This run uses the IHP SG13G2 PDK with a modified .lib file. The gates' delay, capacitance and power values were changed, so the results differ from those of the original IHP SG13G2. The other PDK files (.lef, .gds, wire RC) are unchanged.

### src/rtl/pc_sequencer_if.sv
// Bundle between decode/ALU/imem and the control-flow sequencer.
// The sequencer uses the slave modport; whoever drives decode and compare results uses master.
interface pc_sequencer_if #(
    parameter int CNT_W = 16
);
    logic             dec_valid;
    logic [2:0]       dec_type;
    logic             cmp_valid;
    logic             cmp_zero;
    logic             imem_ready;
    logic             halt_req;
    logic [2:0]       pc_control;
    logic             pc_en;
    logic             flush;
    logic             busy;
    logic [CNT_W-1:0] taken_cnt;

    modport master (
        output dec_valid, dec_type, cmp_valid, cmp_zero, imem_ready, halt_req,
        input  pc_control, pc_en, flush, busy, taken_cnt
    );

    modport slave (
        input  dec_valid, dec_type, cmp_valid, cmp_zero, imem_ready, halt_req,
        output pc_control, pc_en, flush, busy, taken_cnt
    );
endinterface

### src/rtl/pc_sequencer.sv
// Control-flow sequencer: turns jumps and late branch compares into pc_control/pc_en,
// stalls on imem back-pressure or halt, and flushes the wrong-path instruction on redirect.
module pc_sequencer #(
    parameter int CNT_W = 16
) (
    input  logic              clk,
    input  logic              rst_n,
    pc_sequencer_if.slave     bus
);

    typedef enum logic [1:0] {
        RUN      = 2'd0,
        WAIT_CMP = 2'd1,
        RESOLVE  = 2'd2,
        HALT     = 2'd3
    } state_t;

    localparam logic [2:0] TYPE_J   = 3'b001;
    localparam logic [2:0] TYPE_JR  = 3'b010;
    localparam logic [2:0] TYPE_BEQ = 3'b011;
    localparam logic [2:0] TYPE_BNE = 3'b100;

    localparam logic [2:0] SEL_SEQ    = 3'b000;
    localparam logic [2:0] SEL_JUMP   = 3'b001;
    localparam logic [2:0] SEL_REG    = 3'b010;
    localparam logic [2:0] SEL_BRANCH = 3'b011;

    localparam logic [CNT_W-1:0] CNT_ONE = {{(CNT_W-1){1'b0}}, 1'b1};

    state_t           state_q, state_d;
    logic             isBne_q, isBne_d;
    logic             taken_q, taken_d;
    logic             busy_q;
    logic [CNT_W-1:0] cnt_q, cnt_d;

    logic       pcEn;
    logic [2:0] pcCtrl;
    logic       redirect;
    logic       cmpTaken;
    logic       isJump;
    logic       isBranch;

    assign isJump   = bus.dec_valid && (bus.dec_type == TYPE_J || bus.dec_type == TYPE_JR);
    assign isBranch = bus.dec_valid && (bus.dec_type == TYPE_BEQ || bus.dec_type == TYPE_BNE);
    assign cmpTaken = isBne_q ? ~bus.cmp_zero : bus.cmp_zero;

    always_comb begin
        state_d  = state_q;
        isBne_d  = isBne_q;
        taken_d  = taken_q;
        pcEn     = 1'b0;
        pcCtrl   = SEL_SEQ;
        redirect = 1'b0;

        unique case (state_q)
            RUN: begin
                if (isJump) begin
                    if (bus.imem_ready) begin
                        pcEn     = 1'b1;
                        pcCtrl   = (bus.dec_type == TYPE_J) ? SEL_JUMP : SEL_REG;
                        redirect = 1'b1;
                    end
                end else if (isBranch) begin
                    isBne_d = (bus.dec_type == TYPE_BNE);
                    state_d = WAIT_CMP;
                end else if (bus.halt_req) begin
                    state_d = HALT;
                end else begin
                    pcEn = bus.imem_ready;
                end
            end

            WAIT_CMP: begin
                if (bus.cmp_valid) begin
                    if (bus.imem_ready) begin
                        pcEn     = 1'b1;
                        pcCtrl   = cmpTaken ? SEL_BRANCH : SEL_SEQ;
                        redirect = cmpTaken;
                        state_d  = RUN;
                    end else begin
                        // Compare result is only valid for one cycle, so hold it until imem frees up.
                        taken_d = cmpTaken;
                        state_d = RESOLVE;
                    end
                end
            end

            RESOLVE: begin
                if (bus.imem_ready) begin
                    pcEn     = 1'b1;
                    pcCtrl   = taken_q ? SEL_BRANCH : SEL_SEQ;
                    redirect = taken_q;
                    state_d  = RUN;
                end
            end

            HALT: begin
                if (!bus.halt_req) begin
                    state_d = RUN;
                end
            end

            default: state_d = RUN;
        endcase

        cnt_d = cnt_q;
        if (redirect && cnt_q != '1) begin
            cnt_d = cnt_q + CNT_ONE;
        end
    end

    always_ff @(posedge clk or negedge rst_n) begin
        if (!rst_n) begin
            state_q <= RUN;
            isBne_q <= 1'b0;
            taken_q <= 1'b0;
            busy_q  <= 1'b0;
            cnt_q   <= '0;
        end else begin
            state_q <= state_d;
            isBne_q <= isBne_d;
            taken_q <= taken_d;
            busy_q  <= (state_d != RUN);
            cnt_q   <= cnt_d;
        end
    end

    // Mealy outputs are forced quiet while reset is held so the PC never moves during reset.
    assign bus.pc_en      = rst_n & pcEn;
    assign bus.pc_control = rst_n ? pcCtrl : SEL_SEQ;
    assign bus.flush      = rst_n & redirect;
    assign bus.busy       = busy_q;
    assign bus.taken_cnt  = cnt_q;

endmodule

### src/flat_wrapper.sv
// flat-port wrapper written by rule: the top's interface ports become plain ports
module pc_sequencer_flat 
#(
    parameter int CNT_W = 16
)
  (clk, rst_n, bus_dec_valid, bus_dec_type, bus_cmp_valid, bus_cmp_zero, bus_imem_ready, bus_halt_req, bus_pc_control, bus_pc_en, bus_flush, bus_busy, bus_taken_cnt);
  pc_sequencer_if #(.CNT_W(CNT_W)) bus_i ();
  input  logic clk;
  input  logic rst_n;
  input wire logic [$bits(bus_i.dec_valid)-1:0] bus_dec_valid;
  input wire logic [$bits(bus_i.dec_type)-1:0] bus_dec_type;
  input wire logic [$bits(bus_i.cmp_valid)-1:0] bus_cmp_valid;
  input wire logic [$bits(bus_i.cmp_zero)-1:0] bus_cmp_zero;
  input wire logic [$bits(bus_i.imem_ready)-1:0] bus_imem_ready;
  input wire logic [$bits(bus_i.halt_req)-1:0] bus_halt_req;
  output wire logic [$bits(bus_i.pc_control)-1:0] bus_pc_control;
  output wire logic [$bits(bus_i.pc_en)-1:0] bus_pc_en;
  output wire logic [$bits(bus_i.flush)-1:0] bus_flush;
  output wire logic [$bits(bus_i.busy)-1:0] bus_busy;
  output wire logic [$bits(bus_i.taken_cnt)-1:0] bus_taken_cnt;
  assign bus_i.dec_valid = bus_dec_valid;
  assign bus_i.dec_type = bus_dec_type;
  assign bus_i.cmp_valid = bus_cmp_valid;
  assign bus_i.cmp_zero = bus_cmp_zero;
  assign bus_i.imem_ready = bus_imem_ready;
  assign bus_i.halt_req = bus_halt_req;
  assign bus_pc_control = bus_i.pc_control;
  assign bus_pc_en = bus_i.pc_en;
  assign bus_flush = bus_i.flush;
  assign bus_busy = bus_i.busy;
  assign bus_taken_cnt = bus_i.taken_cnt;
  pc_sequencer #(.CNT_W(CNT_W)) u_core (.clk(clk), .rst_n(rst_n), .bus(bus_i));
endmodule
### config.mk
export PLATFORM = ihp-sg13g2
export DESIGN_NAME = pc_sequencer_flat
export DESIGN_NICKNAME = d
export VERILOG_FILES = /design/src/rtl/pc_sequencer_if.sv /design/src/rtl/pc_sequencer.sv /design/src/flat_wrapper.sv
export SDC_FILE = /design/constraint.sdc
export NUM_CORES = 1
export LEC_CHECK = 0
export BUFFER_PORTS_ARGS = -buffer_cell sg13g2_buf_2
export CAP_MARGIN = 20
export CORE_MARGIN = 30
export CORE_UTILIZATION = 34
export DETAILED_ROUTE_END_ITERATION = 8
export GPL_TIMING_DRIVEN = 0
export LIB_FILES = /design/modified/sg13g2_stdcell_typ_1p20V_25C.lib
export PLACE_DENSITY = 0.56
export SYNTH_ARGS = -nofsm -noshare
export SYNTH_HDL_FRONTEND = slang
export SYNTH_SLANG_ARGS = --single-unit
### constraint.sdc
create_clock -name clk -period 1.95 [get_ports clk]
set_input_delay 0.585 -clock clk [delete_from_list [all_inputs] [get_ports clk]]
set_output_delay 0.585 -clock clk [all_outputs]
set_load 0.02 [all_outputs]
### ihp-sg13g2_excerpts/config.mk
# Excerpt of ihp-sg13g2/config.mk
# A value set with ?= is a default, which the design's own settings replace.
export DONT_USE_CELLS += \
sg13g2_lgcp_1 \
sg13g2_sighold \
sg13g2_slgcp_1 \
sg13g2_dfrbp_2
export CORE_MARGIN ?= 17.5
export PLACE_DENSITY ?= 0.65
export MIN_ROUTING_LAYER    ?= Metal2
export MAX_ROUTING_LAYER    ?= Metal5
### ihp-sg13g2_excerpts/tech.lef
# Excerpt of ihp-sg13g2/lef/sg13g2_tech.lef
LAYER Metal2
  TYPE ROUTING ;
  DIRECTION VERTICAL ;
  PITCH 0.48 ;
  WIDTH 0.20 ;
END Metal2
LAYER Metal3
  TYPE ROUTING ;
  DIRECTION HORIZONTAL ;
  PITCH 0.42 ;
  WIDTH 0.20 ;
END Metal3
LAYER Metal4
  TYPE ROUTING ;
  DIRECTION VERTICAL ;
  PITCH 0.48 ;
  WIDTH 0.20 ;
END Metal4
LAYER Metal5
  TYPE ROUTING ;
  DIRECTION HORIZONTAL ;
  PITCH 0.42 ;
  WIDTH 0.20 ;
END Metal5
# Excerpt of ihp-sg13g2/lef/sg13g2_stdcell.lef
SITE CoreSite
  CLASS CORE ;
  SIZE 0.48 BY 3.78 ;
END CoreSite
### ihp-sg13g2_excerpts/setRC.tcl
# Excerpt of ihp-sg13g2/setRC.tcl
# kohm/um and pF/um, for estimates until the routed wires are extracted.
set_layer_rc -layer Metal2 -resistance 2.53519E-03 -capacitance 1.69121E-04
set_layer_rc -layer Metal3 -resistance 1.54329E-03 -capacitance 1.82832E-04
set_layer_rc -layer Metal4 -resistance 6.31424E-04 -capacitance 1.66454E-04
set_layer_rc -layer Metal5 -resistance 6.84051E-04 -capacitance 8.57431E-05
set_wire_rc -signal -resistance 2.07259E-03 -capacitance 1.73072E-04
set_wire_rc -clock -resistance 2.48603E-03 -capacitance 1.44812E-04
### ihp-sg13g2_excerpts/modified/cells.lib
/* modified .lib: these are not the original PDK's values */
/* Excerpt of the modified library that the flow read. It holds, for a selection of cell families,
   the type with the most instances after synthesis of run 1. Some cells of the worst setup path
   after layout of run 1 are included. Delay tables are given for some arcs of that path, cut to the
   rows and columns near its slews and loads. Where several tables fit an arc's edges, the slowest
   sets its delay; tables that set no delay on this path are left out. The other tables are samples,
   cut to their first index points. Other cells, attributes and tables are omitted. */
/* /design/modified/sg13g2_stdcell_typ_1p20V_25C.lib (modified) */
library (sg13g2_stdcell_typ_1p20V_25C) {
  delay_model : table_lookup;
  capacitive_load_unit (1,pf);
  leakage_power_unit : "1pW";
  time_unit : "1ns";
  voltage_unit : "1V";
  input_threshold_pct_fall : 50;
  input_threshold_pct_rise : 50;
  nom_voltage : 1.2;
  output_threshold_pct_fall : 50;
  output_threshold_pct_rise : 50;
  slew_lower_threshold_pct_fall : 20;
  slew_lower_threshold_pct_rise : 20;
  slew_upper_threshold_pct_fall : 80;
  slew_upper_threshold_pct_rise : 80;
  power_lut_template (POWER_7x7ds1) {
    variable_1 : input_transition_time;
    variable_2 : total_output_net_capacitance;
  }
  lu_table_template (TIMING_DELAY_7x7ds1) {
    variable_1 : input_net_transition;
    variable_2 : total_output_net_capacitance;
  }
  power_lut_template (passive_POWER_7x1ds1) {
    variable_1 : input_transition_time;
  }
  cell (sg13g2_a221oi_1) {
    area : 14.5152;
    cell_leakage_power : 96.2922;
    pin (Y) {
      direction : "output";
      function : "!((A1*A2)+(B1*B2)+C1)";
      timing () {
        related_pin : "A1";
        timing_sense : negative_unate;
        timing_type : combinational;
        cell_rise (TIMING_DELAY_7x7ds1) {
          index_1 ("0.0186, 0.0966");
          index_2 ("0.001, 0.0234, 0.039");
          values ( \
            "0.0886357, 0.255101, 0.369284", \
            "0.112164, 0.280374, 0.394842" \
          );
        }
      }
    }
    pin (A1) {
      direction : "input";
      capacitance : 0.00305555;
      rise_capacitance : 0.00302949;
      fall_capacitance : 0.00308161;
    }
    pin (A2) {
      direction : "input";
      capacitance : 0.00309254;
      rise_capacitance : 0.00314228;
      fall_capacitance : 0.00304282;
    }
    pin (B1) {
      direction : "input";
      capacitance : 0.00301227;
      rise_capacitance : 0.0030037;
      fall_capacitance : 0.00302084;
    }
    pin (B2) {
      direction : "input";
      capacitance : 0.00311121;
      rise_capacitance : 0.00317781;
      fall_capacitance : 0.00304462;
    }
    pin (C1) {
      direction : "input";
      capacitance : 0.00294158;
      rise_capacitance : 0.00302137;
      fall_capacitance : 0.00286178;
    }
  }
  cell (sg13g2_and2_1) {
    area : 9.072;
    cell_leakage_power : 97.7031;
    pin (X) {
      direction : "output";
      function : "(A*B)";
    }
    pin (A) {
      direction : "input";
      capacitance : 0.00378841;
      rise_capacitance : 0.00379111;
      fall_capacitance : 0.0037857;
    }
    pin (B) {
      direction : "input";
      capacitance : 0.00377882;
      rise_capacitance : 0.00385835;
      fall_capacitance : 0.00369928;
    }
  }
  cell (sg13g2_and2_2) {
    area : 10.8864;
    pin (X) {
      direction : "output";
      function : "(A*B)";
      timing () {
        related_pin : "B";
        timing_sense : positive_unate;
        timing_type : combinational;
        cell_fall (TIMING_DELAY_7x7ds1) {
          index_1 ("0.0186, 0.0966");
          index_2 ("0.001, 0.0468");
          values ( \
            "0.0782218, 0.14613", \
            "0.119853, 0.188672" \
          );
        }
      }
    }
    pin (A) {
      direction : "input";
      capacitance : 0.00378257;
      rise_capacitance : 0.00378853;
      fall_capacitance : 0.0037766;
    }
    pin (B) {
      direction : "input";
      capacitance : 0.0038043;
      rise_capacitance : 0.003891;
      fall_capacitance : 0.00371759;
    }
  }
  cell (sg13g2_buf_1) {
    area : 7.2576;
    pin (X) {
      direction : "output";
      function : "A";
      timing () {
        related_pin : "A";
        timing_sense : positive_unate;
        timing_type : combinational;
        cell_fall (TIMING_DELAY_7x7ds1) {
          index_1 ("0.0186, 0.0966, 0.174");
          index_2 ("0.001, 0.0234");
          values ( \
            "0.0574411, 0.117601", \
            "0.0931746, 0.154928", \
            "0.114909, 0.178176" \
          );
        }
      }
    }
    pin (A) {
      direction : "input";
      capacitance : 0.00287451;
      rise_capacitance : 0.00291177;
      fall_capacitance : 0.00283724;
    }
  }
  cell (sg13g2_buf_8) {
    area : 23.5872;
    cell_leakage_power : 443.322;
    pin (X) {
      direction : "output";
      function : "A";
    }
    pin (A) {
      direction : "input";
      capacitance : 0.0108785;
      rise_capacitance : 0.0110602;
      fall_capacitance : 0.0106969;
    }
  }
  cell (sg13g2_dfrbpq_1) {
    area : 48.9888;
    cell_leakage_power : 336.941;
    pin (Q) {
      direction : "output";
      function : "IQ";
      timing () {
        related_pin : "CLK";
        timing_sense : non_unate;
        timing_type : rising_edge;
        cell_rise (TIMING_DELAY_7x7ds1) {
          index_1 ("0.0186, 0.0966");
          index_2 ("0.001, 0.0234, 0.039");
          values ( \
            "0.173506, 0.245927, 0.294008", \
            "0.21521, 0.288269, 0.336479" \
          );
        }
      }
    }
    pin (CLK) {
      direction : "input";
      capacitance : 0.00360058;
      rise_capacitance : 0.00386016;
      fall_capacitance : 0.00329775;
      internal_power () {
        rise_power (passive_POWER_7x1ds1) {
          index_1 ("0.0186, 0.0966");
          values ( \
            "0.0212099, 0.0204682" \
          );
        }
      }
    }
    pin (D) {
      direction : "input";
      capacitance : 0.00184551;
      rise_capacitance : 0.00183239;
      fall_capacitance : 0.00185864;
    }
    pin (RESET_B) {
      direction : "input";
      capacitance : 0.00661266;
      rise_capacitance : 0.00662557;
      fall_capacitance : 0.00660189;
    }
    ff (IQ,IQN) {
      clear : "RESET_B'";
      clocked_on : "CLK";
      next_state : "D";
    }
  }
  cell (sg13g2_inv_1) {
    area : 5.4432;
    cell_leakage_power : 51.6626;
    pin (Y) {
      direction : "output";
      function : "!(A)";
      timing () {
        related_pin : "A";
        timing_sense : negative_unate;
        timing_type : combinational;
        cell_rise (TIMING_DELAY_7x7ds1) {
          index_1 ("0.0186, 0.0966, 0.174");
          index_2 ("0.001, 0.0234, 0.039");
          values ( \
            "0.0230325, 0.0950845, 0.143513", \
            "0.0446134, 0.142664, 0.193023", \
            "0.0553944, 0.180354, 0.236585" \
          );
        }
      }
    }
    pin (A) {
      direction : "input";
      capacitance : 0.00344094;
      rise_capacitance : 0.00350304;
      fall_capacitance : 0.00337885;
    }
  }
  cell (sg13g2_mux2_1) {
    area : 18.144;
    cell_leakage_power : 221.705;
    pin (X) {
      direction : "output";
      function : "(!S*A0)+(S*A1)";
      timing () {
        related_pin : "A0";
        timing_sense : positive_unate;
        timing_type : combinational;
        cell_rise (TIMING_DELAY_7x7ds1) {
          index_1 ("0.0186, 0.0966");
          index_2 ("0.001, 0.0234");
          values ( \
            "0.074652, 0.141382", \
            "0.108209, 0.175254" \
          );
        }
      }
    }
    pin (A0) {
      direction : "input";
      capacitance : 0.00350349;
      rise_capacitance : 0.00355699;
      fall_capacitance : 0.00344998;
    }
    pin (A1) {
      direction : "input";
      capacitance : 0.00363461;
      rise_capacitance : 0.00368789;
      fall_capacitance : 0.00358132;
    }
    pin (S) {
      direction : "input";
      capacitance : 0.00636339;
      rise_capacitance : 0.0064217;
      fall_capacitance : 0.00630508;
    }
  }
  cell (sg13g2_nand2_1) {
    area : 7.2576;
    cell_leakage_power : 34.1232;
    pin (Y) {
      direction : "output";
      function : "!(A*B)";
      internal_power () {
        related_pin : "B";
        rise_power (POWER_7x7ds1) {
          index_1 ("0.0186, 0.0966");
          index_2 ("0.001, 0.0234, 0.039");
          values ( \
            "0.00264705, 0.00284726, 0.00281376", \
            "0.00244003, 0.00266253, 0.00266958" \
          );
        }
      }
    }
    pin (A) {
      direction : "input";
      capacitance : 0.00317452;
      rise_capacitance : 0.0032204;
      fall_capacitance : 0.00312864;
    }
    pin (B) {
      direction : "input";
      capacitance : 0.00327593;
      rise_capacitance : 0.00340563;
      fall_capacitance : 0.00314622;
    }
  }
  cell (sg13g2_nand3_1) {
    area : 9.072;
    pin (Y) {
      direction : "output";
      function : "!(A*B*C)";
      timing () {
        related_pin : "A";
        timing_sense : negative_unate;
        timing_type : combinational;
        cell_rise (TIMING_DELAY_7x7ds1) {
          index_1 ("0.0186, 0.0966");
          index_2 ("0.001, 0.0234");
          values ( \
            "0.0276681, 0.0965382", \
            "0.0532377, 0.142957" \
          );
        }
      }
    }
    pin (A) {
      direction : "input";
      capacitance : 0.00316775;
      rise_capacitance : 0.00320731;
      fall_capacitance : 0.00312818;
    }
    pin (B) {
      direction : "input";
      capacitance : 0.00331044;
      rise_capacitance : 0.0034264;
      fall_capacitance : 0.00319448;
    }
    pin (C) {
      direction : "input";
      capacitance : 0.00327709;
      rise_capacitance : 0.00341028;
      fall_capacitance : 0.0031439;
    }
  }
  cell (sg13g2_nor2_1) {
    area : 7.2576;
    cell_leakage_power : 38.1448;
    pin (Y) {
      direction : "output";
      function : "!(A+B)";
    }
    pin (A) {
      direction : "input";
      capacitance : 0.00419614;
      rise_capacitance : 0.00415681;
      fall_capacitance : 0.00423547;
    }
    pin (B) {
      direction : "input";
      capacitance : 0.0040283;
      rise_capacitance : 0.00413002;
      fall_capacitance : 0.00392657;
    }
  }
  cell (sg13g2_nor2b_2) {
    area : 12.7008;
    pin (Y) {
      direction : "output";
      function : "!(A+!B_N)";
      timing () {
        related_pin : "B_N";
        timing_sense : positive_unate;
        timing_type : combinational;
        cell_rise (TIMING_DELAY_7x7ds1) {
          index_1 ("0.0186, 0.0966, 0.174");
          index_2 ("0.001, 0.0468");
          values ( \
            "0.0636314, 0.173325", \
            "0.094433, 0.204223", \
            "0.114882, 0.225314" \
          );
        }
      }
    }
    pin (A) {
      direction : "input";
      capacitance : 0.00782688;
      rise_capacitance : 0.00804261;
      fall_capacitance : 0.00761116;
    }
    pin (B_N) {
      direction : "input";
      capacitance : 0.00369905;
      rise_capacitance : 0.00376053;
      fall_capacitance : 0.00363757;
    }
  }
  cell (sg13g2_o21ai_1) {
    area : 9.072;
    cell_leakage_power : 67.1192;
    pin (Y) {
      direction : "output";
      function : "!((A1+A2)*B1)";
      timing () {
        related_pin : "A1";
        timing_sense : negative_unate;
        timing_type : combinational;
        cell_rise (TIMING_DELAY_7x7ds1) {
          index_1 ("0.0186, 0.0966, 0.174");
          index_2 ("0.001, 0.0234");
          values ( \
            "0.100262, 0.33544", \
            "0.143022, 0.384048", \
            "0.170826, 0.425647" \
          );
        }
      }
    }
    pin (A1) {
      direction : "input";
      capacitance : 0.00407958;
      rise_capacitance : 0.00419166;
      fall_capacitance : 0.00396749;
    }
    pin (A2) {
      direction : "input";
      capacitance : 0.00404213;
      rise_capacitance : 0.00426832;
      fall_capacitance : 0.00381593;
    }
    pin (B1) {
      direction : "input";
      capacitance : 0.00388365;
      rise_capacitance : 0.00399254;
      fall_capacitance : 0.00377476;
    }
  }
  cell (sg13g2_or2_1) {
    area : 9.072;
    cell_leakage_power : 63.1923;
    pin (X) {
      direction : "output";
      function : "(A+B)";
      timing () {
        related_pin : "A";
        timing_sense : positive_unate;
        timing_type : combinational;
        cell_rise (TIMING_DELAY_7x7ds1) {
          index_1 ("0.0186, 0.0966");
          index_2 ("0.001, 0.0234, 0.039");
          values ( \
            "0.0704584, 0.152926, 0.207217", \
            "0.116913, 0.200035, 0.254393" \
          );
        }
      }
    }
    pin (A) {
      direction : "input";
      capacitance : 0.00266625;
      rise_capacitance : 0.00265604;
      fall_capacitance : 0.00267645;
    }
    pin (B) {
      direction : "input";
      capacitance : 0.00248089;
      rise_capacitance : 0.00253688;
      fall_capacitance : 0.00242489;
    }
  }
  cell (sg13g2_tielo) {
    area : 7.2576;
    cell_leakage_power : 35.2873;
    pin (L_LO) {
      direction : "output";
      function : "0";
    }
  }
  cell (sg13g2_xnor2_1) {
    area : 14.5152;
    cell_leakage_power : 87.6452;
    pin (Y) {
      direction : "output";
      function : "!(A^B)";
      internal_power () {
        related_pin : "B";
        rise_power (POWER_7x7ds1) {
          index_1 ("0.0186, 0.0966, 0.174");
          index_2 ("0.001, 0.0234");
          values ( \
            "0.0155911, 0.0155263", \
            "0.0149302, 0.0152392", \
            "0.0149412, 0.0152666" \
          );
        }
      }
    }
    pin (A) {
      direction : "input";
      capacitance : 0.00584666;
      rise_capacitance : 0.00588118;
      fall_capacitance : 0.00581214;
    }
    pin (B) {
      direction : "input";
      capacitance : 0.00529184;
      rise_capacitance : 0.00531399;
      fall_capacitance : 0.00526969;
    }
  }
  cell (sg13g2_xor2_1) {
    area : 14.5152;
    pin (X) {
      direction : "output";
      function : "(A^B)";
      timing () {
        related_pin : "A";
        timing_sense : positive_unate;
        timing_type : combinational;
        when : "!B";
        cell_rise (TIMING_DELAY_7x7ds1) {
          index_1 ("0.0186, 0.0966");
          index_2 ("0.001, 0.0234, 0.039");
          values ( \
            "0.0754272, 0.215922, 0.310896", \
            "0.114137, 0.25392, 0.349129" \
          );
        }
      }
    }
    pin (A) {
      direction : "input";
      capacitance : 0.00597508;
      rise_capacitance : 0.0060462;
      fall_capacitance : 0.00590396;
    }
    pin (B) {
      direction : "input";
      capacitance : 0.00534103;
      rise_capacitance : 0.00542544;
      fall_capacitance : 0.00525663;
    }
  }
}
# results with the modified .lib
==> Yosys cells after proc, flatten, opt, wreduce, memory -nomap -nowiden <==
Index checks and enable logic that the tools add are counted.
{ "totals": {"ram_bits": 0, "elab_cells": 58, "rom_bits": 0, "memories": 0, "input_bits": 10, "regBits": 21, "latchBits": 0, "out_inout_bits": 22} }
{ "op_classes": {"add_sub_neg": 1, "magnitude_cmp": 0, "mux": 30, "bitwise_logic": 5, "shift": 0, "n_eq_ne": 8, "n_div": 0, "n_reduce_logical": 9, "n_mul": 0} }
{ "op_table": {"columns": ["op", "n"], "rows": [
  ["$mux W2", 10],
  ["$mux W3", 6],
  ["$add A16 B1 Y16 const B", 1],
  ["$ne A16 B16 Y1 const B", 1],
  ["$mux W1", 10],
  ["$pmux W3 S3", 1],
  ["$pmux W2 S4", 1],
  ["$eq A3 B2 Y1 const B", 2],
  ["$pmux W1 S3", 2],
  ["$reduce_and A3 Y1", 2],
  ["$eq A2 B2 Y1 const B", 2],
  ["$eq A3 B1 Y1 const B", 1],
  ["$eq A3 B3 Y1 const B", 1],
  ["$logic_and A1 B1 Y1", 3],
  ["$not A1 Y1", 3],
  ["$and A1 B1 Y1", 2],
  ["$eq A2 B1 Y1 const B", 1],
  ["$logic_not A2 Y1", 1],
  ["$logic_or A1 B1 Y1", 2],
  ["$reduce_bool A2 Y1", 1]
]} }

==> Longest topological paths before layout <==
Gate-level depths: netlist of run 1.
{ "depth": {"depth_word": 7, "depth_mapped": 7, "mapped_depth_nobuf": 5} }

==> Worst setup path after synthesis of run 1 <==
No wires, ideal clock.
{ "synth_timing": {"path_kind": "input to output", "startpoint": "input bus_cmp_zero", "endpoint": "output bus_pc_control[0]", "cell_stages": 7, "arrival_time_ps": 1409, "t_required_ps": 1365, "path_buffers": 2, "setup_slack_ps": -44, "cell_sequence": "xor2_1 nand4_1 nand3_1 buf_4 buf_8 nand2_1 a21oi_1"} }
{ "synth_via": {"elab_chain_cells": 7} }
{ "synth_lines": {"columns": ["item", "line", "rtl"], "rows": [
  ["from (decl)", "flat_wrapper.sv:13", "input wire logic [$bits(bus_i.cmp_zero)-1:0] bus_cmp_zero;"],
  ["$not A1 Y1", "pc_sequencer.sv:45", "assign cmpTaken = isBne_q ? ~bus.cmp_zero : bus.cmp_zero;"],
  ["$mux W1 *", "pc_sequencer.sv:45", null],
  ["$mux W2 *", "pc_sequencer.sv:77", "pcCtrl = cmpTaken ? SEL_BRANCH : SEL_SEQ;"],
  ["$mux W3 *", "pc_sequencer.sv:75", "if (bus.imem_ready) begin"],
  ["$mux W3 *", "pc_sequencer.sv:74", "if (bus.cmp_valid) begin"],
  ["$pmux W3 S3 *", "pc_sequencer.sv:55", "unique case (state_q)"],
  ["$mux W3 *", "pc_sequencer.sv:130", "assign bus.pc_control = rst_n ? pcCtrl : SEL_SEQ;"],
  ["to (decl)", "flat_wrapper.sv:16", "output wire logic [$bits(bus_i.pc_control)-1:0] bus_pc_control;"]
]} }
Mark *: on every way between the ends. The rest lies on a longest branch, timed or not.

==> Worst setup path in the final report of run 1 <==
{ "layout_timing": {"startpoint": "input bus_cmp_zero", "endpoint": "output bus_pc_control[1]"} }
Same word-level chain as after synthesis.

==> Use of the excerpt's cells after synthesis of run 1 <==
{ "synth_cells_by_type": {"columns": ["cell_type", "n", "area_um2"], "rows": [
  ["dfrbpq_1", 21, 1028.8],
  ["nand2_1", 18, 130.6],
  ["nand3_1", 11, 99.8],
  ["xnor2_1", 9, 130.6],
  ["and2_1", 8, 72.6],
  ["mux2_1", 6, 108.9],
  ["nor2_1", 5, 36.3],
  ["o21ai_1", 4, 36.3],
  ["inv_1", 4, 21.8],
  ["a221oi_1", 3, 43.5],
  ["xor2_1", 2, 29.0],
  ["buf_8", 1, 23.6],
  ["or2_1", 1, 9.1],
  ["buf_1", 1, 7.3],
  ["tielo", 1, 7.3],
  ["types not in the excerpt (11)", 30, 317.4],
  ["total", 125, 2102.8]
]} }

==> Slew, load and delay along the final worst setup path of run 1 <==
Extracted parasitics: loads include the wires, and delays are computed at the effective capacitance, not at the whole load.
{ "layout_launch": {"path_kind": "input to output", "port_arrival_ns": 0.5850} }
{ "layout_path_arcs": {"columns": ["cell_type", "arc", "edge_in_out", "wire_delay_in_ns", "in_slew_ns", "load_pF", "cell_delay_ns"], "rows": [
  ["buf_16", "A->X", "rise->rise", 0.0004, 0.0009, 0.0068, 0.0529],
  ["xor2_1", "A->X", "rise->rise", 0.0000, 0.0163, 0.0083, 0.1198],
  ["nand4_1", "B->Y", "rise->fall", 0.0000, 0.0970, 0.0077, 0.1648],
  ["buf_1", "A->X", "fall->fall", 0.0000, 0.1371, 0.0036, 0.1118],
  ["buf_1", "A->X", "fall->fall", 0.0000, 0.0279, 0.0059, 0.0748],
  ["and2_2", "B->X", "fall->fall", 0.0001, 0.0303, 0.0136, 0.1030],
  ["nand3_1", "A->Y", "fall->rise", 0.0002, 0.0409, 0.0047, 0.0473],
  ["nor2b_2", "B_N->Y", "rise->rise", 0.0000, 0.0433, 0.0145, 0.1056],
  ["buf_8", "A->X", "rise->rise", 0.0002, 0.0710, 0.0265, 0.0994]
]} }
{ "layout_capture": {"arrival_time_ns": 1.4662, "t_required_ns": 1.3650, "setup_slack_ns": -0.1012} }

# results with the modified .lib
==> run summary, run 1 <==
The run finished, with violations left. The final reports fail on setup timing. The cell type contributing the most total cell area after synthesis is sg13g2_dfrbpq_1. After synthesis, the cell types taking the most area are sg13g2_dfrbpq_1 49%, sg13g2_nand2_1 6.2%, sg13g2_xnor2_1 6.2%. The first TritonRoute pass finished after 4 iterations. The routed via count is 1068. Counting the buffers created by CTS gives 5. The slowest stage of the critical path belongs to the cell sg13g2_nand4_1. The die covers 19220 um^2. The total wirelength of the detailed-routed design came out at 4.750 mm.

TritonCTS built the clock tree. The max-cap violation count is 0. For this run, the share of the core covered by cells in the final layout is 46.56%.

On the worst path, the slowest cell contributes a delay of 160 ps. Number of top-level design ports: 32. The signal on the critical path passes through buf_16 > xor2_1 > nand4_1 > buf_1 > buf_1 > and2_2 > nand3_1 > nor2b_2 > buf_8. The worst setup path is captured at an output port.

The number of nets handed over by synthesis was 135. At the worst endpoint, the arrival time is 1470 ps. The area share of the largest cell type after synthesis was 48.92%; the share of the clock period used by the worst path was 105.2%.

The leakage power was 0.1300 uW; the clock network latency to the later pin of the worst-skew pair was 220 ps. The tools report the sort of element at the start of the critical path as a primary input. The average instance in the mapped netlist occupies 16.82 um^2. After detailed routing, the number of vias per cell comes to 5.773. After detailed routing, the number of remaining DRC violations is 0. After the last flow step, the layout net total stands at 194.

The startpoint identified for the worst register-to-register timing path is u_core.state_q[0]$_DFF_PN0_. After technology mapping, the gate count stands at 125. The run gives -101.2 ps as the final worst-path setup slack.

In this run the register-to-register setup slack is 0 ps. Once detail routing completed, the nets flagged for antenna violations numbered 0. The share of post-route cells with drive strength above 1 is 25.95%, and the worst setup skew after layout is 3.518 ps. The flow inserted 0 tap cells. In this run the tool buffered the top-level ports with 30 buffer cells.

The critical path contains buffers and inverters numbering 4 combined. In this run the cell area measured after placement is 2448 um^2. The clock root buffer master was sg13g2_buf_4. The final max-slew violation count is 0, and the worst voltage drop across the vdd grid is 2889 uV. Entering global routing, the biggest net connects 9 pins.

The maximum fanout along the worst path works out to 2. No sink is reached through more buffers than the 2 on the longest clock path. The tools report the first-pass GRT wire length as 7.444 mm. Synthesis inferred 21 register bits.

For the placeable core region, the log shows 5915 um^2. The total power density per cell area is 746.7 nW/um^2. Commonest non-fill, non-tap cell in the layout: sg13g2_buf_2.

The path class of the tightest hold or removal check is reg -> reg. Setup repair after global routing could not meet its margin everywhere. Among the stages of the critical path, the cell type that occurs most often is sg13g2_buf_1. Along the worst hold path, the cell count comes to 2.

Sequential cells were found to cover 48.92% of the synthesized design area. Summed over all layers, the global routing overflow is 0. The worst register-to-register path has a depth of 17. For the total number of clock tree sinks, the log shows 21.

The critical path is of the in -> out type. The actual transition at the worst max-transition pin came out at 376.3 ps. The worst pin sits at a relative slew slack of 84.99%. The routed wirelength normalized by instance count is 25.68 um.

The cell area that synthesis handed to floorplanning was 2103 um^2. Based on the critical path, the design can be clocked at up to 0.4875 GHz. The clock period minus final worst setup slack was 2051 ps.

In this design, the largest share of critical-path delay is due to simple AND/OR/NAND/NOR gates. For the layout filler cell count, the log shows 364. The weighted congestion at the end of routability-driven global placement came out at 0.5131.

The area of all placed cells without fillers is 2754 um^2, and the clock input transition at the sequential cells of the worst setup and hold paths is 50 ps. The maximum level of the CTS H-tree is 2. Global routing consumed, over all layers together, 3.451% of the routing resources.

After floorplanning, the core was divided into 20 placement rows. For the number of global-route vias before repair, the log shows 1124. The path with the worst hold slack has its endpoint at u_core.bus.taken_cnt[4]$_DFFE_PN0P_. The run gives 26 as the distinct cell type count after synthesis. The floorplan step set the die height to 138.6 um.

The origin of the worst min-delay path was u_core.bus.taken_cnt[4]$_DFFE_PN0P_. Setup violations remaining at the end of the flow were counted as 4. For this run, the leading register cell type out of synthesis is sg13g2_dfrbpq_1. The worst reg2reg path endpoint is u_core.bus.taken_cnt[14]$_DFFE_PN0P_. The initial antenna violation count is 0, and the data required time at the worst endpoint is 1360 ps. The layout overhead on the synthesized area is 30.97%, and the max-fanout violation count is 0. The number of hold buffers added after CTS was 0. The initial detailed-routing violation count is 61, and the width of the chip is 138.6 um. Leaving out fill and tap cells, the most frequent cells in the layout are 28 x sg13g2_buf_2, 21 x sg13g2_buf_1, 21 x sg13g2_dfrbpq_1. The tools report the post-detailed-placement half-perimeter wirelength as 3.613 mm.

The repair_antennas step left the layout with diodes totalling 0. Count of yosys warnings during synthesis: 1. On the final layout, the worst hold slack is 339.0 ps. The final-report hold violation count is 0.

The effective utilization at floorplan came out at 35.55%.
[per-layer routing]
| metal | global-route usage, % | routed length (um) | vias up |
|---|---|---|---|
| Metal1 | - | - | 578 |
| Metal2 | 8.378 | 2516 | 471 |
| Metal3 | 5.710 | 2150 | 19 |
| Metal4 | 0 | 83 | 0 |
| Metal5 | 0 | 0 | - |
[metrics by stage]
stage	cells	power [uW]	setup WS [ps]	setup TNS, ps
2_1_floorplan	125	1666	4.939	0
6_report	185	2057	-101.2	-313.9
4_1_cts	191	2104	-176.6	-680.3
5_1_grt	185	2124	-251.6	-852.4
3_3_place_gp	155	1773	-298.5	-847.5
3_5_place_dp	163	1793	-761.7	-3630
[area by class of cell]
type | count | area (um^2) | area share, %
Buffer | 2 | 16.33 | 0.5929
Clock buffer | 5 | 72.58 | 2.635
Clock inverter | 3 | 16.33 | 0.5929
Inverter | 4 | 23.59 | 0.8564
Multi-Input combinational cell | 95 | 1012 | 36.76
Sequential cell | 21 | 1029 | 37.35
Tie cell | 1 | 7.258 | 0.2635
Timing Repair Buffer | 54 | 577.0 | 20.95
[worst max path at each step]
stage / endpoint / startpoint / cells after the start
global route: bus_pc_control[0] / bus_cmp_zero / 8
finish: bus_pc_control[1] / bus_cmp_zero / 9
global placement: bus_pc_control[0] / bus_dec_type[0] / 9
floorplan: bus_pc_control[0] / bus_cmp_zero / 7
CTS: bus_pc_control[0] / bus_cmp_zero / 9
detailed placement: bus_pc_control[0] / bus_dec_type[0] / 11
[cell families after synthesis]
family | synth area share (%)
simple gates | 28.21
xor+xnor | 7.593
buf+inv | 3.624
flops | 48.92
other cells | 0.3451
compound gates | 6.123
mux | 5.177
[worst min-delay path: cells and delay by family, from the launching register on]
| kind | cells | cell delay [ps] |
|---|---|---|
| flip-flops | 1 | 230 |
| AO/OA/AOI/OAI | 2 | 80 |
[flip-flops by register name, summed over array words and instances (netlist names)]
signal,cells
u_core.taken_q,1
u_core.isBne_q,1
u_core.bus.busy,1
u_core.bus.taken_cnt,16
u_core.state_q,2
[power by group]
| group | total [uW] | internal, uW | switching [uW] |
|---|---|---|---|
| logic | 419 | 228 | 191 |
| registers | 1410 | 1350 | 58.4 |
| clock network | 232 | 114 | 118 |
[repair_timing]
| action | in CTS | in global routing |
|---|---|---|
| pin swaps | 5 | 2 |
| gates resized for setup | 20 | 3 |
| setup buffers | 27 | 1 |
| setup endpoints to repair | 5 | 5 |
[Yosys cell counts, types with 3 or more instances]
| cell | instances |
|---|---|
| sg13g2_inv_1 | 4 |
| sg13g2_mux2_1 | 6 |
| sg13g2_nand4_1 | 11 |
| sg13g2_nand2b_1 | 4 |
| sg13g2_dfrbpq_1 | 21 |
| sg13g2_nor2b_1 | 3 |
| sg13g2_a221oi_1 | 3 |
| sg13g2_and2_1 | 8 |
| sg13g2_nand2_1 | 18 |
| sg13g2_a21oi_1 | 3 |
| sg13g2_xnor2_1 | 9 |
| sg13g2_nand3_1 | 11 |
| sg13g2_o21ai_1 | 4 |
| sg13g2_nor2_1 | 5 |
No activity file was read; power rests on OpenSTA's default activity.
==> run 2, diff against run 1 <==
Settings changed: BUFFER_PORTS_ARGS -buffer_cell sg13g2_buf_2 to not set, DONT_BUFFER_PORTS set to 1, PLACE_DENSITY 0.56 to 0.5.
# results with the modified .lib
==> run 2 against run 1 <==
Compared with the run above: the flow still finishes with violations (setup timing); worst setup slack better by 92 ps; highest routed layer unchanged; power up 0.49%; critical endpoint is now bus_pc_control[0]; critical path type unchanged; critical path depth down 3.
==> run summary, run 2 (synthesized netlist as in run 1, its figures left out) <==
Commonest non-fill, non-tap cell in the layout: sg13g2_buf_1 (was sg13g2_buf_2). The actual transition at the worst max-transition pin was 373.1 ps (was 376.3 ps). The routed via count was 975 (was 1068).

The max-fanout violation count came out at 0 (unchanged). The hold-fix buffer count after cts is 0 (unchanged), and the final setup TNS is -9.214 ps (was -313.9 ps). The max-slew headroom at the worst pin was 85.12% (was 84.99%); the number of vias per cell was 6.056 (was 5.773). The logs give 2146 um^2 (was 2448 um^2) for the post-place instance area and 21 um (was 83 um) for the Metal4 wirelength from detailed routing. The cell at the slowest stage of the critical path was sg13g2_nand4_1 (unchanged). The worst slack on hold paths was 377.1 ps (was 339.0 ps).

For the sum of routed wire segments on Metal2, the log shows 2.447 mm (was 2.516 mm). The global routing usage summed across all routing layers came out at 3.415% (was 3.451%). The layout filler cell count was 376 (was 364); the maximum clock rate was 0.5104 GHz (was 0.4875 GHz).

The run gives 170 (was 194) as the number of nets in the final layout. For the number of well taps, the log shows 0 (unchanged). For the effective utilization at floorplan, the log shows 35.55% (unchanged).

The y dimension of the die was 138.6 um (unchanged). Floorplan row count: 20 (unchanged). The maximum fanout along the worst path is 3 (was 2), and the number of buffers on the longest clock path is 2 (unchanged). The number of global-route vias before repair was 1025 (was 1124). Delay of the slowest critical-path stage: 190 ps (was 160 ps). The routed wirelength normalized by instance count was 27.73 um (was 25.68 um). The path category of the worst min-delay check is reg -> reg (unchanged). The logs give 24 (was 9) for the pin count of the biggest net entering global routing and 21 (unchanged) for the total number of clock tree sinks.

The width of the chip is 138.6 um (unchanged), and the max-cap violation count is 0 (unchanged). The weighted congestion at the end of routability-driven global placement is 0.5116 (was 0.5131). Most frequent cells in the layout: 28 x sg13g2_buf_1, 21 x sg13g2_dfrbpq_1, 17 x sg13g2_nand2_1 (was 28 x sg13g2_buf_2, 21 x sg13g2_buf_1, 21 x sg13g2_dfrbpq_1).

The share of the clock period used by the worst path came out at 100.5% (was 105.2%). Sequence of cells on the critical path: xor2_1 > nand4_1 > nand3_1 > buf_8 > nand2_2 > a21oi_2 (was buf_16 > xor2_1 > nand4_1 > buf_1 > buf_1 > and2_2 > nand3_1 > nor2b_2 > buf_8). Clock period minus final worst setup slack: 1959 ps (was 2051 ps). The number of buffers inserted by port buffering came out at 0 (was 30).

The sort of element at the start of the critical path was a primary input (unchanged). The run gives 6.160 ps (was 3.518 ps) as the worst setup skew after layout. The tools report the leakage power as 0.1384 uW (was 0.1300 uW). For the total iterations of the first detailed-routing run, the log shows 4 (unchanged). The tools report the initial antenna violation count as 0 (unchanged). The run finished, with violations left.

The capturing element type of the critical path was an output port (unchanged). The tools report the die footprint as 19220 um^2 (unchanged). The post-detailed-placement half-perimeter wirelength came out at 3.286 mm (was 3.613 mm).

Startpoint of the most critical setup path: bus_cmp_zero (unchanged). Origin of the worst min-delay path: u_core.taken_q$_DFFE_PN0P_ (was u_core.bus.taken_cnt[4]$_DFFE_PN0P_). The number of buffers added by the clock tree synthesis step was 5 (unchanged). The share of post-route cells with drive strength above 1 is 9.317% (was 25.95%). TritonCTS built the clock tree. The clock input transition at the sequential cells of the worst setup and hold paths works out to 50 ps (about the same). The placeable core region is 5915 um^2 (unchanged).

The final non-filler cell total is 161 (was 185). The maximum level of the CTS H-tree is 2 (unchanged), and the worst endpoint data arrival time is 1370 ps (was 1470 ps). The number of flip-flops under the largest register name is 16 (unchanged), and the layout overhead on the synthesized area is 15.27% (was 30.97%). The tools report the Metal3 wire length as 1.996 mm (was 2.150 mm). Failing checks: setup timing (unchanged). The run gives 4.465 mm (was 4.750 mm) as the total wirelength of the detailed-routed design. The final worst-path setup slack came out at -9.214 ps (was -101.2 ps). Residual DRC count: 0 (unchanged). Critical path start-end classification: in -> out (unchanged).

The number of instances in the placed design is 129 (was 163). The final max-slew violation count is 0 (unchanged), and the initial detailed-routing violation count is 41 (was 61). The beginning of the worst register-to-register path was u_core.state_q[0]$_DFF_PN0_ (unchanged).

The number of top-level design ports was 32 (unchanged). The run gives 7.156 mm (was 7.444 mm) as the first-pass GRT wire length. Worst setup slack before clock tree synthesis: -576.3 ps (was -761.7 ps). The tools report the worst voltage drop across the vdd grid as 5456 uV (was 2889 uV). The clock root buffer master was sg13g2_buf_4 (unchanged). The data required time at the worst endpoint is 1360 ps (about the same), and the sum of overflow across all layers after global routing is 0 (unchanged). Setup repair after global routing could not meet its margin everywhere. The clock network latency to the later pin of the worst-skew pair is 220 ps (about the same). Number of nets with antenna violations after detailed routing: 0 (unchanged). The logs give 2424 um^2 (was 2754 um^2) for the area of all placed cells without fillers and 0 (unchanged) for the final-report hold violation count. The total setup violations reported at the end of the flow was 1 (was 4); the number of antenna cells inserted was 0 (unchanged).

Total power density per cell area: 852.5 nW/um^2 (was 746.7 nW/um^2).
run 2: cell types whose count changed in the layout (fill, tap and decap cells not counted), sizes merged:
cell / change
buf: -24
run 2: path summary, 6_finish.rpt:
check                                                        to  cells past startpoint  slack, ps
min                                  u_core.taken_q$_DFFE_PN0P_                      1        380
max reg2reg                u_core.bus.taken_cnt[12]$_DFFE_PN0P_                     14        160
max in group asynchronous  u_core.bus.taken_cnt[12]$_DFFE_PN0P_                      0       1450
max                                           bus_pc_control[0]                      6         -9
min reg2reg                          u_core.taken_q$_DFFE_PN0P_                      1        380
min in group asynchronous   u_core.bus.taken_cnt[1]$_DFFE_PN0P_                      0        470
run 2: worst max-delay path, delay by kind of cell:
family | cells | cell delay, ps
compound gates | 1 | 120
buf+inv | 1 | 120
xor+xnor | 1 | 120
simple gates | 3 | 430
run 2: what timing repair did:
action | in CTS | in global routing
setup buffers | 40 | 0
cloned | 0 | 0
resized for setup | 9 | 2
pin swaps | 5 | 1
endpoints found under the setup margin | 3 | 5
run 2: layout make-up:
type                    count  area [um^2]  area share (%)
flip-flops and latches     21         1029           42.44
plain buffers               2        16.33          0.6737
inverters                   4        23.59          0.9731
clock buffers               5        72.58           2.994
clock inverters             3        16.33          0.6737
repair buffers             30        252.2           10.40
multi-input cells          95         1007           41.54
tie cells                   1        7.258          0.2994
run 2: metal layers:
metal | vias up | share of wire (%) | global-route usage (%)
Metal3 | 6 | 45 | 5.401
Metal5 | - | 0 | 0
Metal4 | 0 | 0.47 | 0
Metal2 | 447 | 55 | 8.611
Metal1 | 522 | - | -
run 2: where the power goes:
part / switching [uW] / total, uW / internal (uW)
registers: 95.1 / 1440 / 1350
logic: 159 / 397 / 238
clock network: 112 / 226 / 113
run 2: per-stage QoR:
| stage | power, uW | util, % |
|---|---|---|
| after floorplan | 1666 | - |
| after global placement | 1716 | 35.80 |
| after detailed placement | 1731 | 36.29 |
| after CTS | 2104 | 42.70 |
| after global routing | 2147 | 40.98 |
| final | 2067 | 40.98 |
==> run 3, diff against run 2 <==
Settings changed: CELL_PAD_IN_SITES_DETAIL_PLACEMENT set to 2, CELL_PAD_IN_SITES_GLOBAL_PLACEMENT set to 2, PLACE_DENSITY 0.5 to 0.72.
# results with the modified .lib
==> run 3 against run 2 <==
Compared with the run above: critical path depth did not move; the run now ends clean; global-route usage rose by 0.19 points; routed wire length rose by 11%; flip-flop and latch count did not move; maximum frequency rose by 3.1%; hold slack got worse by 23 ps; utilization fell by 2.2 points; sequential power barely moved; critical path type unchanged; register-to-register slack improved by 110 ps; first-iteration DRC count rose by 44%; design area fell by 5.4%.
==> run summary, run 3 (synthesized netlist as in run 1, its figures left out) <==
The maximum fanout along the worst path was 3 (unchanged); the number of buffers on the longest clock path was 2 (unchanged). The tools report the number of global-route vias before repair as 1026 (was 1025). Worst setup skew after layout: 2.680 ps (was 6.160 ps).

The share of the clock period used by the worst path is 97.43% (was 100.5%), and the initial detailed-routing violation count is 59 (was 41). The run gives 3.605% (was 3.415%) as the global routing usage summed across all routing layers. The effective utilization at floorplan was 35.55% (unchanged).

Clock input transition at the sequential cells of the worst setup and hold paths: 50 ps (about the same). Setup repair after global routing could not meet its margin everywhere. The residual DRC count is 0 (unchanged), and the Metal2 usage in global routing is 9.522% (was 8.611%). The logs give 24 (unchanged) for the pin count of the biggest net entering global routing and 0 (unchanged) for the final-report hold violation count. The layout overhead on the synthesized area was 9.059% (was 15.27%). The minimum setup slack among reg-to-reg paths was 270 ps (was 160 ps); the total number of clock tree sinks was 21 (unchanged). The clock period minus final worst setup slack was 1900 ps (was 1959 ps); the total iterations of the first detailed-routing run was 4 (unchanged). The number of buffers added by the clock tree synthesis step is 5 (unchanged), and the final setup TNS is 0 ps (was -9.214 ps). The run finished with clean final reports. For the worst endpoint data arrival time, the log shows 1310 ps (was 1370 ps).

Sequence of cells on the critical path: xor2_1 > nand4_1 > nand3_1 > buf_2 > nand2_2 > a21oi_2 (was xor2_1 > nand4_1 > nand3_1 > buf_8 > nand2_2 > a21oi_2). The max-cap violation count is 0 (unchanged), and the final max-slew violation count is 0 (unchanged). TritonCTS built the clock tree. The tools report the layout filler cell count as 402 (was 376). The commonest non-fill, non-tap cell in the layout was sg13g2_dfrbpq_1 (was sg13g2_buf_1).

The floorplan row count is 20 (unchanged), and the number of vias per cell is 6.361 (was 6.056). Critical path start-end classification: in -> out (unchanged). The actual transition at the worst max-transition pin was 368.1 ps (was 373.1 ps); the max-slew headroom at the worst pin was 85.32% (was 85.12%).

The maximum clock rate came out at 0.5264 GHz (was 0.5104 GHz). The sort of element at the start of the critical path is a primary input (unchanged). For the number of nets with antenna violations after detailed routing, the log shows 0 (unchanged).

The total power density per cell area works out to 860.0 nW/um^2 (was 852.5 nW/um^2). The run gives 0 (unchanged) as the number of well taps. Most frequent cells in the layout: 21 x sg13g2_dfrbpq_1, 17 x sg13g2_nand2_1, 15 x sg13g2_buf_1 (was 28 x sg13g2_buf_1, 21 x sg13g2_dfrbpq_1, 17 x sg13g2_nand2_1).

The Metal4 global-route usage came out at 0% (unchanged). The clock root buffer master was sg13g2_buf_4 (unchanged). The clock network latency to the later pin of the worst-skew pair is 220 ps (about the same), and the total wirelength of the detailed-routed design is 4.939 mm (was 4.465 mm). The run gives 0 (was 1) as the total setup violations reported at the end of the flow. Routed via count: 935 (was 975).

The number of antenna cells inserted came out at 0 (unchanged). The worst setup slack before clock tree synthesis is -617.0 ps (was -576.3 ps), and the delay of the slowest critical-path stage is 170 ps (was 190 ps). The y dimension of the die was 138.6 um (unchanged); the number of flip-flops under the largest register name was 16 (unchanged). The tools report the post-place instance area as 2146 um^2 (unchanged). The tools report the number of nets in the final layout as 156 (was 170).

The logs give 19220 um^2 (unchanged) for the die footprint and 50.15 ps (was -9.214 ps) for the final worst-path setup slack. The logs give 5915 um^2 (unchanged) for the placeable core region and 1360 ps (about the same) for the data required time at the worst endpoint. The post-detailed-placement half-perimeter wirelength is 3.772 mm (was 3.286 mm), and the width of the chip is 138.6 um (unchanged). Maximum level of the CTS H-tree: 2 (unchanged).

Routed wirelength normalized by instance count: 33.60 um (was 27.73 um). The cell at the slowest stage of the critical path is sg13g2_nand4_1 (unchanged). The worst voltage drop across the vdd grid was 7111 uV (was 5456 uV).

The global-route layer with the greatest usage was Metal2 (unchanged). The number of top-level design ports came out at 32 (unchanged). The logs give 0 (unchanged) for the sum of overflow across all layers after global routing and 2293 um^2 (was 2424 um^2) for the area of all placed cells without fillers.

The run gives 5.365% (was 5.401%) as the Metal3 routing resource usage after global routing. The leakage power was 0.1411 uW (was 0.1384 uW). The initial antenna violation count is 0 (unchanged). The number of buffers inserted by port buffering came out at 0 (unchanged). The capturing element type of the critical path was an output port (unchanged).

For the max-fanout violation count, the log shows 0 (unchanged). The share of post-route cells with drive strength above 1 is 10.20% (was 9.317%), and the share of the core filled with cells in the final layout is 38.77% (was 40.98%). The weighted congestion at the end of routability-driven global placement was 0.4922 (was 0.5116). The path category of the worst min-delay check was reg -> reg (unchanged). The tools report the worst slack on hold paths as 354.2 ps (was 377.1 ps). The first-pass GRT wire length was 7.646 mm (was 7.156 mm).
run 3: cell count changes in the layout (fill, tap and decap cells not counted), sizes merged:
cell | previous run | this run
buf | 37 | 23
run 3: critical path, delay by kind of cell:
family | cells | cell delay, ps
AOI/OAI and AO/OA | 1 | 110
and+or+nand+nor | 3 | 370
buffers and inverters | 1 | 130
xor gates and xnor gates | 1 | 120
run 3: final timing paths:
path	startpoint	end	depth (start not counted)
worst max-delay path	bus_cmp_zero	bus_pc_control[0]	6
worst max register to register	u_core.state_q[0]$_DFF_PN0_	u_core.bus.taken_cnt[12]$_DFFE_PN0P_	12
max in group asynchronous	rst_n	u_core.bus.taken_cnt[6]$_DFFE_PN0P_	0
min in group asynchronous	rst_n	u_core.state_q[1]$_DFF_PN0_	0
worst min register to register	u_core.taken_q$_DFFE_PN0P_	u_core.taken_q$_DFFE_PN0P_	1
worst min-delay path	u_core.taken_q$_DFFE_PN0P_	u_core.taken_q$_DFFE_PN0P_	1
run 3: repair_timing:
item                       4_1_cts  5_1_grt
resized for setup                9        2
pin swaps                        5        3
hold buffers                     0        0
setup buffers                   17        4
setup endpoints to repair        3        4
run 3: cell type report:
cell class	instances	area (um^2)	area share (%)
Sequential cell	21	1029	44.86
Multi-Input combinational cell	95	1009	43.99
Timing Repair Buffer	16	119.8	5.222
Clock buffer	5	72.58	3.165
Inverter	4	23.59	1.028
Clock inverter	3	16.33	0.7120
Buffer	2	16.33	0.7120
Tie cell	1	7.258	0.3165
run 3: per-stage QoR:
stage,total power [uW],instances
after floorplan,1666,125
after global placement,1717,125
after detailed placement,1742,129
after CTS,2018,150
after global routing,2039,147
final,1972,147
run 3: layer usage:
metal / wire, um / vias up
Metal1: - / 495
Metal2: 2956 / 438
Metal3: 1969 / 2
Metal4: 12 / 0
Metal5: 0 / -
run 3: power breakdown:
part	total, uW	switching, uW	internal (uW)
registers	1440	94.2	1350
logic	298	134	164
clock network	232	119	114
total	1970	346	1630
